<file path="src/rtl/calc_pkg.sv">
// calc_pkg: shared types for the stack calculator.
//   op_e    : 3-bit command opcode
//   state_e : controller FSM state
package calc_pkg;

  typedef enum logic [2:0] {
    OP_PUSH  = 3'd0,
    OP_POP   = 3'd1,
    OP_ADD   = 3'd2,
    OP_SUB   = 3'd3,
    OP_DUP   = 3'd4,
    OP_SWAP  = 3'd5,
    OP_CLEAR = 3'd6,
    OP_MUL   = 3'd7
  } op_e;

  typedef enum logic {
    ST_IDLE = 1'b0,
    ST_EXEC = 1'b1
  } state_e;

endpackage

</file>
<file path="src/rtl/lifo_mem.sv">
// lifo_mem: DEPTH x WIDTH stack storage.
//   Asynchronous read of TOS (entry depth-1) and NOS (entry depth-2); a read
//   of a non-existent entry returns 0, so an empty stack shows top 0 no
//   matter what the (unreset) array holds.
//   One write port (i_we/i_waddr/i_wdata). i_swap is a dedicated strobe that
//   exchanges TOS and NOS in one edge; it takes priority over i_we.
// Ports:
//   clk      : clock, writes on rising edge
//   i_depth  : current entry count, selects TOS/NOS
//   i_we     : write enable
//   i_waddr  : write address
//   i_wdata  : write data
//   i_swap   : exchange TOS and NOS
//   o_tos    : top of stack (0 when depth < 1)
//   o_nos    : next on stack (0 when depth < 2)
module lifo_mem #(
  parameter int WIDTH = 5,
  parameter int DEPTH = 8,
  parameter int CW    = $clog2(DEPTH + 1),
  parameter int AW    = $clog2(DEPTH)
) (
  input  logic             clk,
  input  logic [CW-1:0]    i_depth,
  input  logic             i_we,
  input  logic [AW-1:0]    i_waddr,
  input  logic [WIDTH-1:0] i_wdata,
  input  logic             i_swap,
  output logic [WIDTH-1:0] o_tos,
  output logic [WIDTH-1:0] o_nos
);

  logic [WIDTH-1:0] r_mem [DEPTH];
  logic [AW-1:0]    w_tos_idx;
  logic [AW-1:0]    w_nos_idx;

  assign w_tos_idx = AW'(i_depth - CW'(1));
  assign w_nos_idx = AW'(i_depth - CW'(2));

  always_comb begin
    o_tos = '0;
    o_nos = '0;
    if (i_depth >= CW'(1)) o_tos = r_mem[w_tos_idx];
    if (i_depth >= CW'(2)) o_nos = r_mem[w_nos_idx];
  end

  // Contents are deliberately not reset; they are masked while depth is 0.
  always_ff @(posedge clk) begin
    if (i_swap) begin
      r_mem[w_tos_idx] <= o_nos;
      r_mem[w_nos_idx] <= o_tos;
    end else if (i_we) begin
      r_mem[i_waddr] <= i_wdata;
    end
  end

endmodule

</file>
<file path="src/rtl/stack_calculator.sv">
// stack_calculator: command-driven integer stack calculator.
//   A command is accepted in IDLE (cmd_valid & cmd_ready), latched, and
//   executed on the following (EXEC) clock edge; results are visible the
//   cycle after EXEC. One command per two cycles, no queueing.
//   Illegal commands set the sticky err flag and leave stack/depth/carry
//   untouched; CLEAR empties the stack and clears err and carry.
// Build option:
//   STACK_CALCULATOR_MUL_EN : when defined, opcode 7 is MUL; otherwise opcode
//                             7 is illegal and no multiplier is built.
// Ports:
//   clk       : clock
//   rst_n     : asynchronous active-low reset
//   cmd_valid : command offered
//   cmd_op    : opcode (calc_pkg::op_e)
//   cmd_data  : PUSH operand
//   cmd_ready : high in IDLE, command accepted when cmd_valid & cmd_ready
//   top       : top-of-stack value, 0 when empty
//   depth     : current entry count
//   carry     : carry / borrow / high-product flag of last arithmetic op
//   err       : sticky error flag
//   idle      : high in IDLE
//
// state   | meaning
// --------+------------------------------------------------------
// ST_IDLE | waiting for a command, cmd_ready high
// ST_EXEC | latched command commits to stack/flags on next edge
module stack_calculator
  import calc_pkg::*;
#(
  parameter  int WIDTH = 5,
  parameter  int DEPTH = 8,
  localparam int CW    = $clog2(DEPTH + 1)
) (
  input  logic             clk,
  input  logic             rst_n,
  input  logic             cmd_valid,
  input  logic [2:0]       cmd_op,
  input  logic [WIDTH-1:0] cmd_data,
  output logic             cmd_ready,
  output logic [WIDTH-1:0] top,
  output logic [CW-1:0]    depth,
  output logic             carry,
  output logic             err,
  output logic             idle
);

  localparam int AW = $clog2(DEPTH);

  state_e           r_state;
  state_e           w_state_nxt;
  op_e              r_op;
  logic [WIDTH-1:0] r_data;
  logic [CW-1:0]    r_depth;
  logic [CW-1:0]    w_depth_nxt;
  logic             r_carry;
  logic             w_carry_nxt;
  logic             r_err;
  logic             w_err_nxt;
  logic             w_accept;
  logic             w_we;
  logic             w_swap;
  logic [AW-1:0]    w_waddr;
  logic [WIDTH-1:0] w_wdata;
  logic [WIDTH-1:0] w_tos;
  logic [WIDTH-1:0] w_nos;
  logic [WIDTH:0]   w_sum;
  logic [WIDTH:0]   w_diff;
  logic             w_full;
  logic             w_ge1;
  logic             w_ge2;

  lifo_mem #(
    .WIDTH (WIDTH),
    .DEPTH (DEPTH),
    .CW    (CW),
    .AW    (AW)
  ) u_mem (
    .clk     (clk),
    .i_depth (r_depth),
    .i_we    (w_we),
    .i_waddr (w_waddr),
    .i_wdata (w_wdata),
    .i_swap  (w_swap),
    .o_tos   (w_tos),
    .o_nos   (w_nos)
  );

  assign w_accept = cmd_valid && (r_state == ST_IDLE);
  assign w_full   = (r_depth == CW'(DEPTH));
  assign w_ge1    = (r_depth != '0);
  assign w_ge2    = (r_depth >= CW'(2));

  // Extra MSB captures ADD carry-out and, for SUB, the borrow (NOS < TOS).
  assign w_sum  = {1'b0, w_nos} + {1'b0, w_tos};
  assign w_diff = {1'b0, w_nos} - {1'b0, w_tos};

`ifdef STACK_CALCULATOR_MUL_EN
  logic [2*WIDTH-1:0] w_prod;
  assign w_prod = (2*WIDTH)'(w_nos) * (2*WIDTH)'(w_tos);
`endif

  always_ff @(posedge clk or negedge rst_n) begin
    if (!rst_n) r_state <= ST_IDLE;
    else        r_state <= w_state_nxt;
  end

  always_comb begin
    w_state_nxt = r_state;
    case (r_state)
      ST_IDLE: if (w_accept) w_state_nxt = ST_EXEC;
      ST_EXEC: w_state_nxt = ST_IDLE;
      default: w_state_nxt = ST_IDLE;
    endcase
  end

  always_ff @(posedge clk or negedge rst_n) begin
    if (!rst_n) begin
      r_op   <= OP_PUSH;
      r_data <= '0;
    end else if (w_accept) begin
      r_op   <= op_e'(cmd_op);
      r_data <= cmd_data;
    end
  end

  // Execution: only acts in EXEC, so a reset that drops the FSM to IDLE
  // also cancels the write of an in-flight command.
  always_comb begin
    w_depth_nxt = r_depth;
    w_carry_nxt = r_carry;
    w_err_nxt   = r_err;
    w_we        = 1'b0;
    w_swap      = 1'b0;
    w_waddr     = AW'(r_depth);
    w_wdata     = r_data;
    if (r_state == ST_EXEC) begin
      case (r_op)
        OP_PUSH: begin
          if (w_full) w_err_nxt = 1'b1;
          else begin
            w_we        = 1'b1;
            w_depth_nxt = r_depth + CW'(1);
          end
        end
        OP_POP: begin
          if (!w_ge1) w_err_nxt = 1'b1;
          else        w_depth_nxt = r_depth - CW'(1);
        end
        OP_ADD: begin
          if (!w_ge2) w_err_nxt = 1'b1;
          else begin
            w_we        = 1'b1;
            w_waddr     = AW'(r_depth - CW'(2));
            w_wdata     = w_sum[WIDTH-1:0];
            w_carry_nxt = w_sum[WIDTH];
            w_depth_nxt = r_depth - CW'(1);
          end
        end
        OP_SUB: begin
          if (!w_ge2) w_err_nxt = 1'b1;
          else begin
            w_we        = 1'b1;
            w_waddr     = AW'(r_depth - CW'(2));
            w_wdata     = w_diff[WIDTH-1:0];
            w_carry_nxt = w_diff[WIDTH];
            w_depth_nxt = r_depth - CW'(1);
          end
        end
`ifdef STACK_CALCULATOR_MUL_EN
        OP_MUL: begin
          if (!w_ge2) w_err_nxt = 1'b1;
          else begin
            w_we        = 1'b1;
            w_waddr     = AW'(r_depth - CW'(2));
            w_wdata     = w_prod[WIDTH-1:0];
            w_carry_nxt = |w_prod[2*WIDTH-1:WIDTH];
            w_depth_nxt = r_depth - CW'(1);
          end
        end
`endif
        OP_DUP: begin
          // w_tos reads 0 on an empty stack, so DUP of empty pushes 0.
          if (w_full) w_err_nxt = 1'b1;
          else begin
            w_we        = 1'b1;
            w_wdata     = w_tos;
            w_depth_nxt = r_depth + CW'(1);
          end
        end
        OP_SWAP: begin
          if (!w_ge2) w_err_nxt = 1'b1;
          else        w_swap    = 1'b1;
        end
        OP_CLEAR: begin
          w_depth_nxt = '0;
          w_carry_nxt = 1'b0;
          w_err_nxt   = 1'b0;
        end
        // Reached by opcode 7 when the multiplier is not built.
        default: w_err_nxt = 1'b1;
      endcase
    end
  end

  always_ff @(posedge clk or negedge rst_n) begin
    if (!rst_n) begin
      r_depth <= '0;
      r_carry <= 1'b0;
      r_err   <= 1'b0;
    end else begin
      r_depth <= w_depth_nxt;
      r_carry <= w_carry_nxt;
      r_err   <= w_err_nxt;
    end
  end

  assign cmd_ready = (r_state == ST_IDLE);
  assign idle      = (r_state == ST_IDLE);
  assign top       = w_tos;
  assign depth     = r_depth;
  assign carry     = r_carry;
  assign err       = r_err;

endmodule

</file>
<file path="config.mk">
export PLATFORM = ihp-sg13g2
export DESIGN_NAME = stack_calculator
export DESIGN_NICKNAME = d
export VERILOG_FILES = /design/src/rtl/calc_pkg.sv /design/src/rtl/lifo_mem.sv /design/src/rtl/stack_calculator.sv
export SDC_FILE = /design/constraint.sdc
export NUM_CORES = 1
export LEC_CHECK = 0
export ABC_AREA = 1
export BUFFER_PORTS_ARGS = -buffer_cell sg13g2_buf_2
export CORE_MARGIN = 24
export CORE_UTILIZATION = 38
export CTS_CLUSTER_SIZE = 7
export DETAILED_ROUTE_END_ITERATION = 7
export SLEW_MARGIN = 25
export SYNTH_ARGS = -nofsm -noshare
export SYNTH_HDL_FRONTEND = slang
export SYNTH_HIERARCHICAL = 1
export SYNTH_SLANG_ARGS = --single-unit
</file>
<file path="constraint.sdc">
create_clock -name clk -period 2.55 [get_ports clk]
set_clock_uncertainty 0.2 [all_clocks]
set_input_delay 0.255 -clock clk [delete_from_list [all_inputs] [get_ports clk]]
set_output_delay 0.255 -clock clk [all_outputs]
set_load 0.03 [all_outputs]
</file>
==> run metrics, run 1 <==
outcome completed; Startpoint Class flop; DR WL Metal4 about 1400 um; CTS max path bufs 2; post-route cell area around 8800 um^2; grt ovf 0; maximum level of the CTS H-tree 3; Vias 4726; DR iter-0 viols between 300 and 400; num ports 24; CTS Buf Count 9; Final Hold Fails 0; max-fanout violation count 0; Psw approximately 2.1 mW; final setup margin between 0.1 and 0.15 ns; Synth top area share 35.4%; Sink Count 55; post-route ant nets 0; first-pass GRT wire length between 20000 and 30000 um; Die H ~190 um; routed length on Metal2 8830 um; Period minus WS final between 2 and 2.5 ns; Core Box Area between 15000 and 20000 um^2; combinational group share of total power 53.6%; Synth area leader dfrbpq_1; Port Buf Inserts 23; WP data required between 2 and 2.5 ns; sequential share of the synthesized area 35.4%; Sw Ratio 43.1%; WL final 18700 um; kind of critical path flop to flop; CTS root buffer buf_8; worst min-delay path category primary input to flop; GRT Total Usage 6.99%; Synth area leaders dfrbpq_1 (35%), nand3_1 (16%), nand2_1 (16%); vias per inst 6.14; Lkg Pwr between 600 and 700 nW; Synth cell types 27; relative slew slack ~83%; worst-skew pair later-pin latency 0.18 ns; GP Congestion 0.574; DIE WIDTH 189 um; Final nets between 700 and 800; warnings from Yosys 4; maxcap violations 0; Pre-Repair DR Iteration Count 5; commonest non-fill, non-tap cells in the layout nand2_1 (159), nand3_1 (137), nor2_1 (66); DR WL/cell 24.3 um; area of the mapped netlist 7610 um^2; synthesized area per cell 11.8 um^2; initial antenna violation count 0; dpl hpwl 14900 um; crit path DAT 2.26 ns; Starting Density 39.6%; DRC viols 0; CTS tree built; Pint 2.76 mW; Final period util 94.2%; worst vdd ir 11000 uV; RSZ-0062 raised after global routing yes; Worst-Margin Slew 0.416 ns; hold depth 3; Max Fclk 416 MHz; pins over their slew limit 0; CTS Hold Bufs 0; dpl ws 0.0283 ns; area post-placement 8340 um^2; Flop pwr share 36.6%; clock share of power 9.8%; CP Capture Type flop; die area 35900 um^2; total negative slack 0 ns; Syn Inst Count 646; DR WL Metal3 ~8500 um; CP Max Fanout 8; power per cell area 549 nW/um^2; Reg2Reg Depth 27; ant diodes 0; Core Rows 36; share of cells above drive strength 1 13.4%; CTS clk-pin slew, worst paths 0.04 ns; most common cell after layout, fill and taps aside nand2_1; area growth from synthesis to layout 16.2%; pin count of the biggest net entering global routing 9; #FFs+latches synth 55; vias in the first global route between 4000 and 5000; Tapcell Cnt 0; Setup violations, final 0
[what timing repair did]
item / 4_1_cts / 5_1_grt
gates resized for setup: 0 / 41
setup endpoints to repair: 0 / 40
setup buffers: 0 / 17
[logic make-up (layout without fill, tap and decap cells)]
family | count (synthesis) | count (layout) | synth area share, %
buf+inv | 83 | 168 | 7.32
mux | 6 | 6 | 1.43
compound gates | 70 | 70 | 8.65
other cells | 1 | 40 | 0.0954
xor+xnor | 9 | 9 | 1.72
flops | 55 | 55 | 35.4
simple gates | 422 | 422 | 45.4
[cell usage after synthesis (all sizes together)]
master / count
nor2: 76
nor2b: 6
a21oi: 28
a22oi: 11
nand4: 5
xnor2: 8
dfrbpq: 55
nor3: 2
nand2b: 8
nand2: 180
mux2: 6
xor2: 1
buf: 17
inv: 66
and2: 8
a21o: 1
o21ai: 30
nand3: 137
tiehi: 1
[worst max-delay path, stage by stage, from the launching register on]
cell	delay [ns]
dfrbpq_2	0.21
buf_8	0.09
buf_4	0.09
buf_8	0.08
nand2_1	0.04
a21oi_1	0.06
nor2_1	0.07
nand3_1	0.17
and2_2	0.15
xnor2_1	0.12
nand2_2	0.09
nand2_2	0.04
nand2_2	0.06
nand2_2	0.04
nand2_2	0.07
nand2_2	0.04
nand2_2	0.05
nand3_1	0.04
nand2_1	0.05
nand2_1	0.04
nand2_1	0.05
nand2_1	0.04
nand2_2	0.05
nand2_1	0.05
nand2_2	0.07
buf_8	0.10
nand2_1	0.04
nand3_1	0.07
[power groups by stage]
stage / clock [mW] / sequential (mW) / combinational, mW
after floorplan: 0 / 1.73 / 1.58
after global placement: 0 / 1.77 / 2.34
after detailed placement: 0 / 1.77 / 2.38
after CTS: 0.493 / 1.76 / 2.39
after global routing: 0.521 / 1.81 / 2.88
final: 0.477 / 1.78 / 2.60
[final cells by class]
cell class,count,area (um^2)
Fill cell,1247,10400
Multi-Input combinational cell,507,4400
Sequential cell,55,2700
Timing Repair Buffer,92,846
Inverter,66,388
Tie cell,40,290
Clock buffer,9,212
Clock inverter,1,5.44
[final timing paths]
check,start,end,slack [ns]
min in group asynchronous,rst_n,err,0.12
worst max register to register,depth[0],u_mem/r_mem[0][4],0.15
worst min-delay path,cmd_op[2],r_op[2],0.04
worst max-delay path,depth[0],u_mem/r_mem[0][4],0.15
worst min register to register,carry,carry,0.10
max in group asynchronous,rst_n,r_data[3],1.74
[per-layer routing]
metal	share of wire (%)	track usage (%)	up-vias
Metal5	0.22	0	-
Metal4	7.3	0.0987	7
Metal3	45	11.6	211
Metal2	47	16.9	2140
Metal1	-	-	2368
[flip-flops by register name, summed over array words and instances (netlist names)]
| signal | cells |
|---|---|
| err | 1 |
| depth | 4 |
| carry | 1 |
| r_state | 1 |
| u_mem/r_mem | 40 |
| r_data | 5 |
| r_op | 3 |
[through the flow]
stage	util, %	std cells	total power, mW	hold slack [ns]
after floorplan	-	685	3.30	0.0712
after global placement	43.4	743	4.11	0.0899
after detailed placement	43.4	743	4.15	0.100
after CTS	44.6	753	4.64	0.0286
after global routing	46.0	770	5.21	0.0274
final	46.0	770	4.85	0.0445
Power figures use the tool's default switching activity.
==> run 2, diff against run 1 <==
ABC_AREA = unset   (was 1)
TNS_END_PERCENT = 20   (was unset)
==> run metrics, run 2 <==
CTS Buf Count 9; worst vdd ir roughly 6900 uV; area of the mapped netlist 7880 um^2; WP data required 2.41 ns; die area 36900 um^2; CTS root buffer buf_8; WL final 17400 um; pins over their slew limit 0; dpl hpwl 13900 um; Sink Count 55; worst min-delay path category primary input to flop; Post-synth top cells dfrbpq_1 (55), nand3_1 (50), o21ai_1 (47); Final period util 93.6%; CTS tree built; GRT Total Usage 6.42%; Setup violations, final 0; post-route ant nets 0; vias in the first global route 4085; Synth area leader dfrbpq_1; top-count cell post-synth dfrbpq_1; DIE WIDTH between 150 and 200 um; Core Box Area between 20000 and 25000 um^2; initial antenna violation count 0; max reg flops 40; Inst Count DP a little over 600; commonest non-fill, non-tap cells in the layout buf_1 (64), dfrbpq_1 (54), nand3_1 (50); fillcell total ~1300; crit path to u_mem/r_mem[0][3]; hold path start cmd_op[0]; Reg with most FFs u_mem/r_mem; grt ovf 0; Final Hold Fails 0; Startpoint Class flop; Core Rows 37; CP Capture Type flop; #FFs+latches synth between 50 and 60; Port Buf Inserts 23; area growth from synthesis to layout 11.6%; maximum level of the CTS H-tree 3; DR iter-0 viols 308; outcome completed; num ports 24; Reg2Reg Depth 14; DRC viols 0; final setup margin 0.164 ns; Lkg Pwr 745 nW; Critical-path top delay cell mux4_1; kind of critical path flop to flop; Pre-Repair DR Iteration Count 5; Die H about 190 um; pin count of the biggest net entering global routing 9; CTS max path bufs 2; Cell Chain, Critical Path buf_4 -> mux2_2 -> mux4_1 -> nor2b_2 -> nand2b_1 -> o21ai_1 -> a21oi_1 -> o21ai_1 -> xnor2_1 -> o21ai_1 -> and2_1 -> a21o_2 -> nor2b_1 -> or3_1; crit path DAT 2.25 ns; ant diodes 0; Synth area leaders dfrbpq_1 (34%), mux2_1 (6.9%), mux4_1 (6.3%); power per cell area 481 nW/um^2; reg2reg setup slack between 0.15 and 0.2 ns; dpl ws between 0.06 and 0.07 ns; worst-skew pair later-pin latency between 0.15 and 0.2 ns; relative slew slack 84.1%; hold depth 3; critical path's most frequent cell o21ai_1; Max Fclk between 400 and 500 MHz; CP Max Fanout 8; share of cells above drive strength 1 around 11%; sequential share of the synthesized area 34.2%; Syn Inst Count 518; RR Endpoint u_mem/r_mem[0][3]; Final nets 645; Period minus WS final 2.39 ns; warnings from Yosys 4; vias per inst 6.68; GP Congestion ~0.48; worst r2r src depth[2]; first-pass GRT wire length 27400 um; most common cell after layout, fill and taps aside buf_1; synthesized area per cell 15.2 um^2; Tot Pwr 4.23 mW; area post-placement 8470 um^2; CTS clk-pin slew, worst paths around 0.040 ns; post-route cell area 8800 um^2; Synth top area share 34.2%; fin cells 633; Starting Density about two fifths; Vias 4230; Worst-Margin Slew 0.398 ns; DR WL/cell 27.5 um; Top FF cell, synth dfrbpq_1; maxcap violations 0; Synth cell types 39; max-fanout violation count 0; Tapcell Cnt 0; Critical Path Start depth[2]; crit-path max cell delay approximately 0.22 ns
==> run 2: cell types whose count changed after synthesis, sizes merged, moves of 10 or more <==
cell / change
nand2: -143
nand3: -87
nor2: -53
inv: -48
mux2: +25
nand2b: +24
a22oi: +22
nor2b: +19
o21ai: +17
buf: +16
mux4: +13
and2: +12
and3: +10
or2: +10
==> run 2: final cells by class <==
class                           instances  area [um^2]  share of cell area (%)
Tie cell                               40          290                    3.30
Multi-Input combinational cell        411         4660                    53.0
Inverter                               18         98.0                    1.11
Timing Repair Buffer                   99          831                    9.45
Clock buffer                            9          212                    2.41
Sequential cell                        55         2700                    30.7
Clock inverter                          1         5.44                  0.0619
==> run 2: per-layer routing <==
metal,global-route usage [%],wire [um],up-vias
Metal2,15.9,8790,1963
Metal1,-,-,2105
Metal3,10.2,7810,159
Metal4,0.244,799,3
Metal5,0.0289,21,-
==> run 2: how the worst min path moves through the flow <==
stage	endpoint	slack (ns)
floorplan	u_mem/r_mem[6][4]	0.07
global placement	carry	0.08
detailed placement	carry	0.08
CTS	r_op[0]	0.02
global route	r_op[0]	0.02
finish	r_op[0]	0.04
==> run 2: cell families (layout without fill, tap and decap cells) <==
family | Yosys count | in the layout | share of synthesized area, %
xor+xnor | 8 | 8 | 1.47
other cells | 1 | 40 | 0.0921
mux | 44 | 44 | 13.4
simple gates | 241 | 241 | 28.3
flops | 55 | 55 | 34.2
buf+inv | 51 | 127 | 7.16
compound gates | 118 | 118 | 15.3
==> run 2: power by group <==
group	internal, mW	switching [mW]
registers	1.49	0.135
logic	0.987	1.14
clock network	0.261	0.217
==> run 2: critical path: cells and delay by family, from the launching register on <==
| family | cells | cell delay [ns] |
|---|---|---|
| muxes | 2 | 0.41 |
| AOI/OAI and AO/OA | 5 | 0.66 |
| and+or+nand+nor | 5 | 0.55 |
| buffers and inverters | 1 | 0.13 |
| xor gates and xnor gates | 1 | 0.12 |
| DFF | 1 | 0.20 |
==> run 2: through the flow <==
stage	hold slack, ns	utilization [%]	setup TNS [ns]
after CTS	0.0240	43.1	0
after floorplan	0.0746	-	-0.00663
after detailed placement	0.0817	42.1	0
after global placement	0.0819	42.1	0
final	0.0383	43.7	0
after global routing	0.0185	43.7	-0.0273
==> run 2: timing repair <==
| item | CTS | global route |
|---|---|---|
| resized for setup | 0 | 15 |
| endpoints found under the setup margin | 0 | 33 |
| hold buffers | 0 | 0 |
| setup buffers | 0 | 7 |
==> run 3, diff against run 2 <==
CORE_UTILIZATION = 40   (was 38)
==> run metrics, run 3 (same netlist as run 2, synthesis figures left out) <==
Sink Count 55; initial antenna violation count 0; total negative slack 0 ns; Setup violations, final 0; relative slew slack 85.7%; Worst-Margin Slew 0.359 ns; fillcell total between 1000 and 1500; Pre-Repair DR Iteration Count 5; DR WL/cell 27.7 um; Reg with most FFs u_mem/r_mem; Starting Density 41.3%; Port Buf Inserts 23; Vias 4129; CP Max Fanout 8; CTS Buf Count 9; Inst Count DP 622; DR iter-0 viols 357; kind of critical path flop to flop; num ports 24; grt ovf 0; worst min-delay path category primary input to flop; max reg flops 40; CTS root buffer buf_8; CP Capture Type flop; Final nets 646; reg2reg setup slack 0.12 ns; first-pass GRT wire length 27800 um; most common cell after layout, fill and taps aside buf_1; CTS clk-pin slew, worst paths roughly 0.04 ns; Die H 188 um; crit path DAT 2.29 ns; pin count of the biggest net entering global routing 9; dpl hpwl 14100 um; Hold Path End r_op[0]; outcome completed; commonest non-fill, non-tap cells in the layout buf_1 (65), dfrbpq_1 (53), nand3_1 (50); Lkg Pwr just under 700 nW; max-fanout violation count 0; CTS tree built; fin cells 634; vias in the first global route 4236; CTS max path bufs 2; hold path start cmd_op[0]; dpl ws 0.0567 ns; final setup margin around 0.12 ns; Reg2Reg Depth 15; WL final around 18000 um; RSZ-0062 raised after global routing yes; worst r2r src depth[2]; maximum level of the CTS H-tree 3; Core Box Area 19100 um^2; Final Hold Fails 0; GRT Total Usage 6.65%; Final period util 95.5%; share of cells above drive strength 1 10.7%; Max Fclk 411 MHz; RR Endpoint u_mem/r_mem[5][4]; Tapcell Cnt 0; maxcap violations 0; WP data required 2.41 ns; GP Congestion 0.486; worst-skew pair later-pin latency 0.18 ns; hold depth 3; die area 35500 um^2; CTS Hold Bufs 0; vias per inst between 6 and 7; worst vdd ir 3920 uV; power per cell area 482 nW/um^2; area growth from synthesis to layout 11.8%; ant diodes 0; DIE WIDTH 188 um; Period minus WS final about 2.4 ns; post-route ant nets 0; Startpoint Class flop; DRC viols 0; Core Rows 36; pins over their slew limit 0
[run 3: stage by stage]
step           utilization (%)  hold slack [ns]  cell area, um^2  total power [mW]
5_1_grt                   46.2           0.0253             8810              4.49
6_report                  46.2           0.0348             8810              4.24
4_1_cts                   46.0           0.0228             8770              4.22
3_5_place_dp              44.8           0.0799             8550              3.73
3_3_place_gp              44.8           0.0869             8550              3.69
2_1_floorplan                -           0.0746             8180              3.23
[run 3: cell type report]
type / instances / area, um^2 / area share, %
Clock buffer: 9 / 212 / 2.41
Clock inverter: 1 / 5.44 / 0.0618
Inverter: 18 / 98.0 / 1.11
Multi-Input combinational cell: 411 / 4650 / 52.7
Sequential cell: 55 / 2700 / 30.6
Tie cell: 40 / 290 / 3.29
Timing Repair Buffer: 100 / 862 / 9.78
[run 3: report_power, final]
group	total [mW]	internal [mW]	switching (mW)
clock network	0.483	0.262	0.221
logic	2.13	1.00	1.13
registers	1.63	1.49	0.142
total	4.24	2.75	1.49
[run 3: worst max-delay path by stage]
stage | startpoint | endpoint | slack [ns]
floorplan | depth[0] | u_mem/r_mem[0][3] | -0.007
global placement | depth[1] | u_mem/r_mem[5][3] | 0.05
finish | depth[2] | u_mem/r_mem[5][4] | 0.12
detailed placement | depth[1] | u_mem/r_mem[4][3] | 0.06
global route | depth[2] | u_mem/r_mem[5][2] | -0.06
CTS | depth[1] | u_mem/r_mem[4][3] | 0.04
[run 3: layer usage]
metal   vias to the layer above  share of wire, %  wire length [um]  GRT usage, %
Metal1                     2112                 -                 -             -
Metal4                        2               3.9               685         0.124
Metal3                      120                45              7900          10.7
Metal2                     1895                51              8980          16.5
Metal5                        -             0.040                 7             0
[run 3: what timing repair did]
item                                    in CTS  in global routing
endpoints found under the setup margin       0                 31
setup buffers                                0                  2
resized for setup                            0                  9
endpoints found under the hold margin        0                  0
[run 3: worst max-delay path: stages (launching register included)]
cell      delay (ns)
dfrbpq_1        0.21
buf_8           0.10
buf_1           0.20
mux2_1          0.16
mux4_1          0.23
nor2b_1         0.19
a221oi_1        0.08
a22oi_1         0.10
nand3_1         0.15
a22oi_1         0.10
nand4_1         0.12
and2_1          0.10
a21o_1          0.12
buf_2           0.09
a22oi_1         0.09
nand2_1         0.07
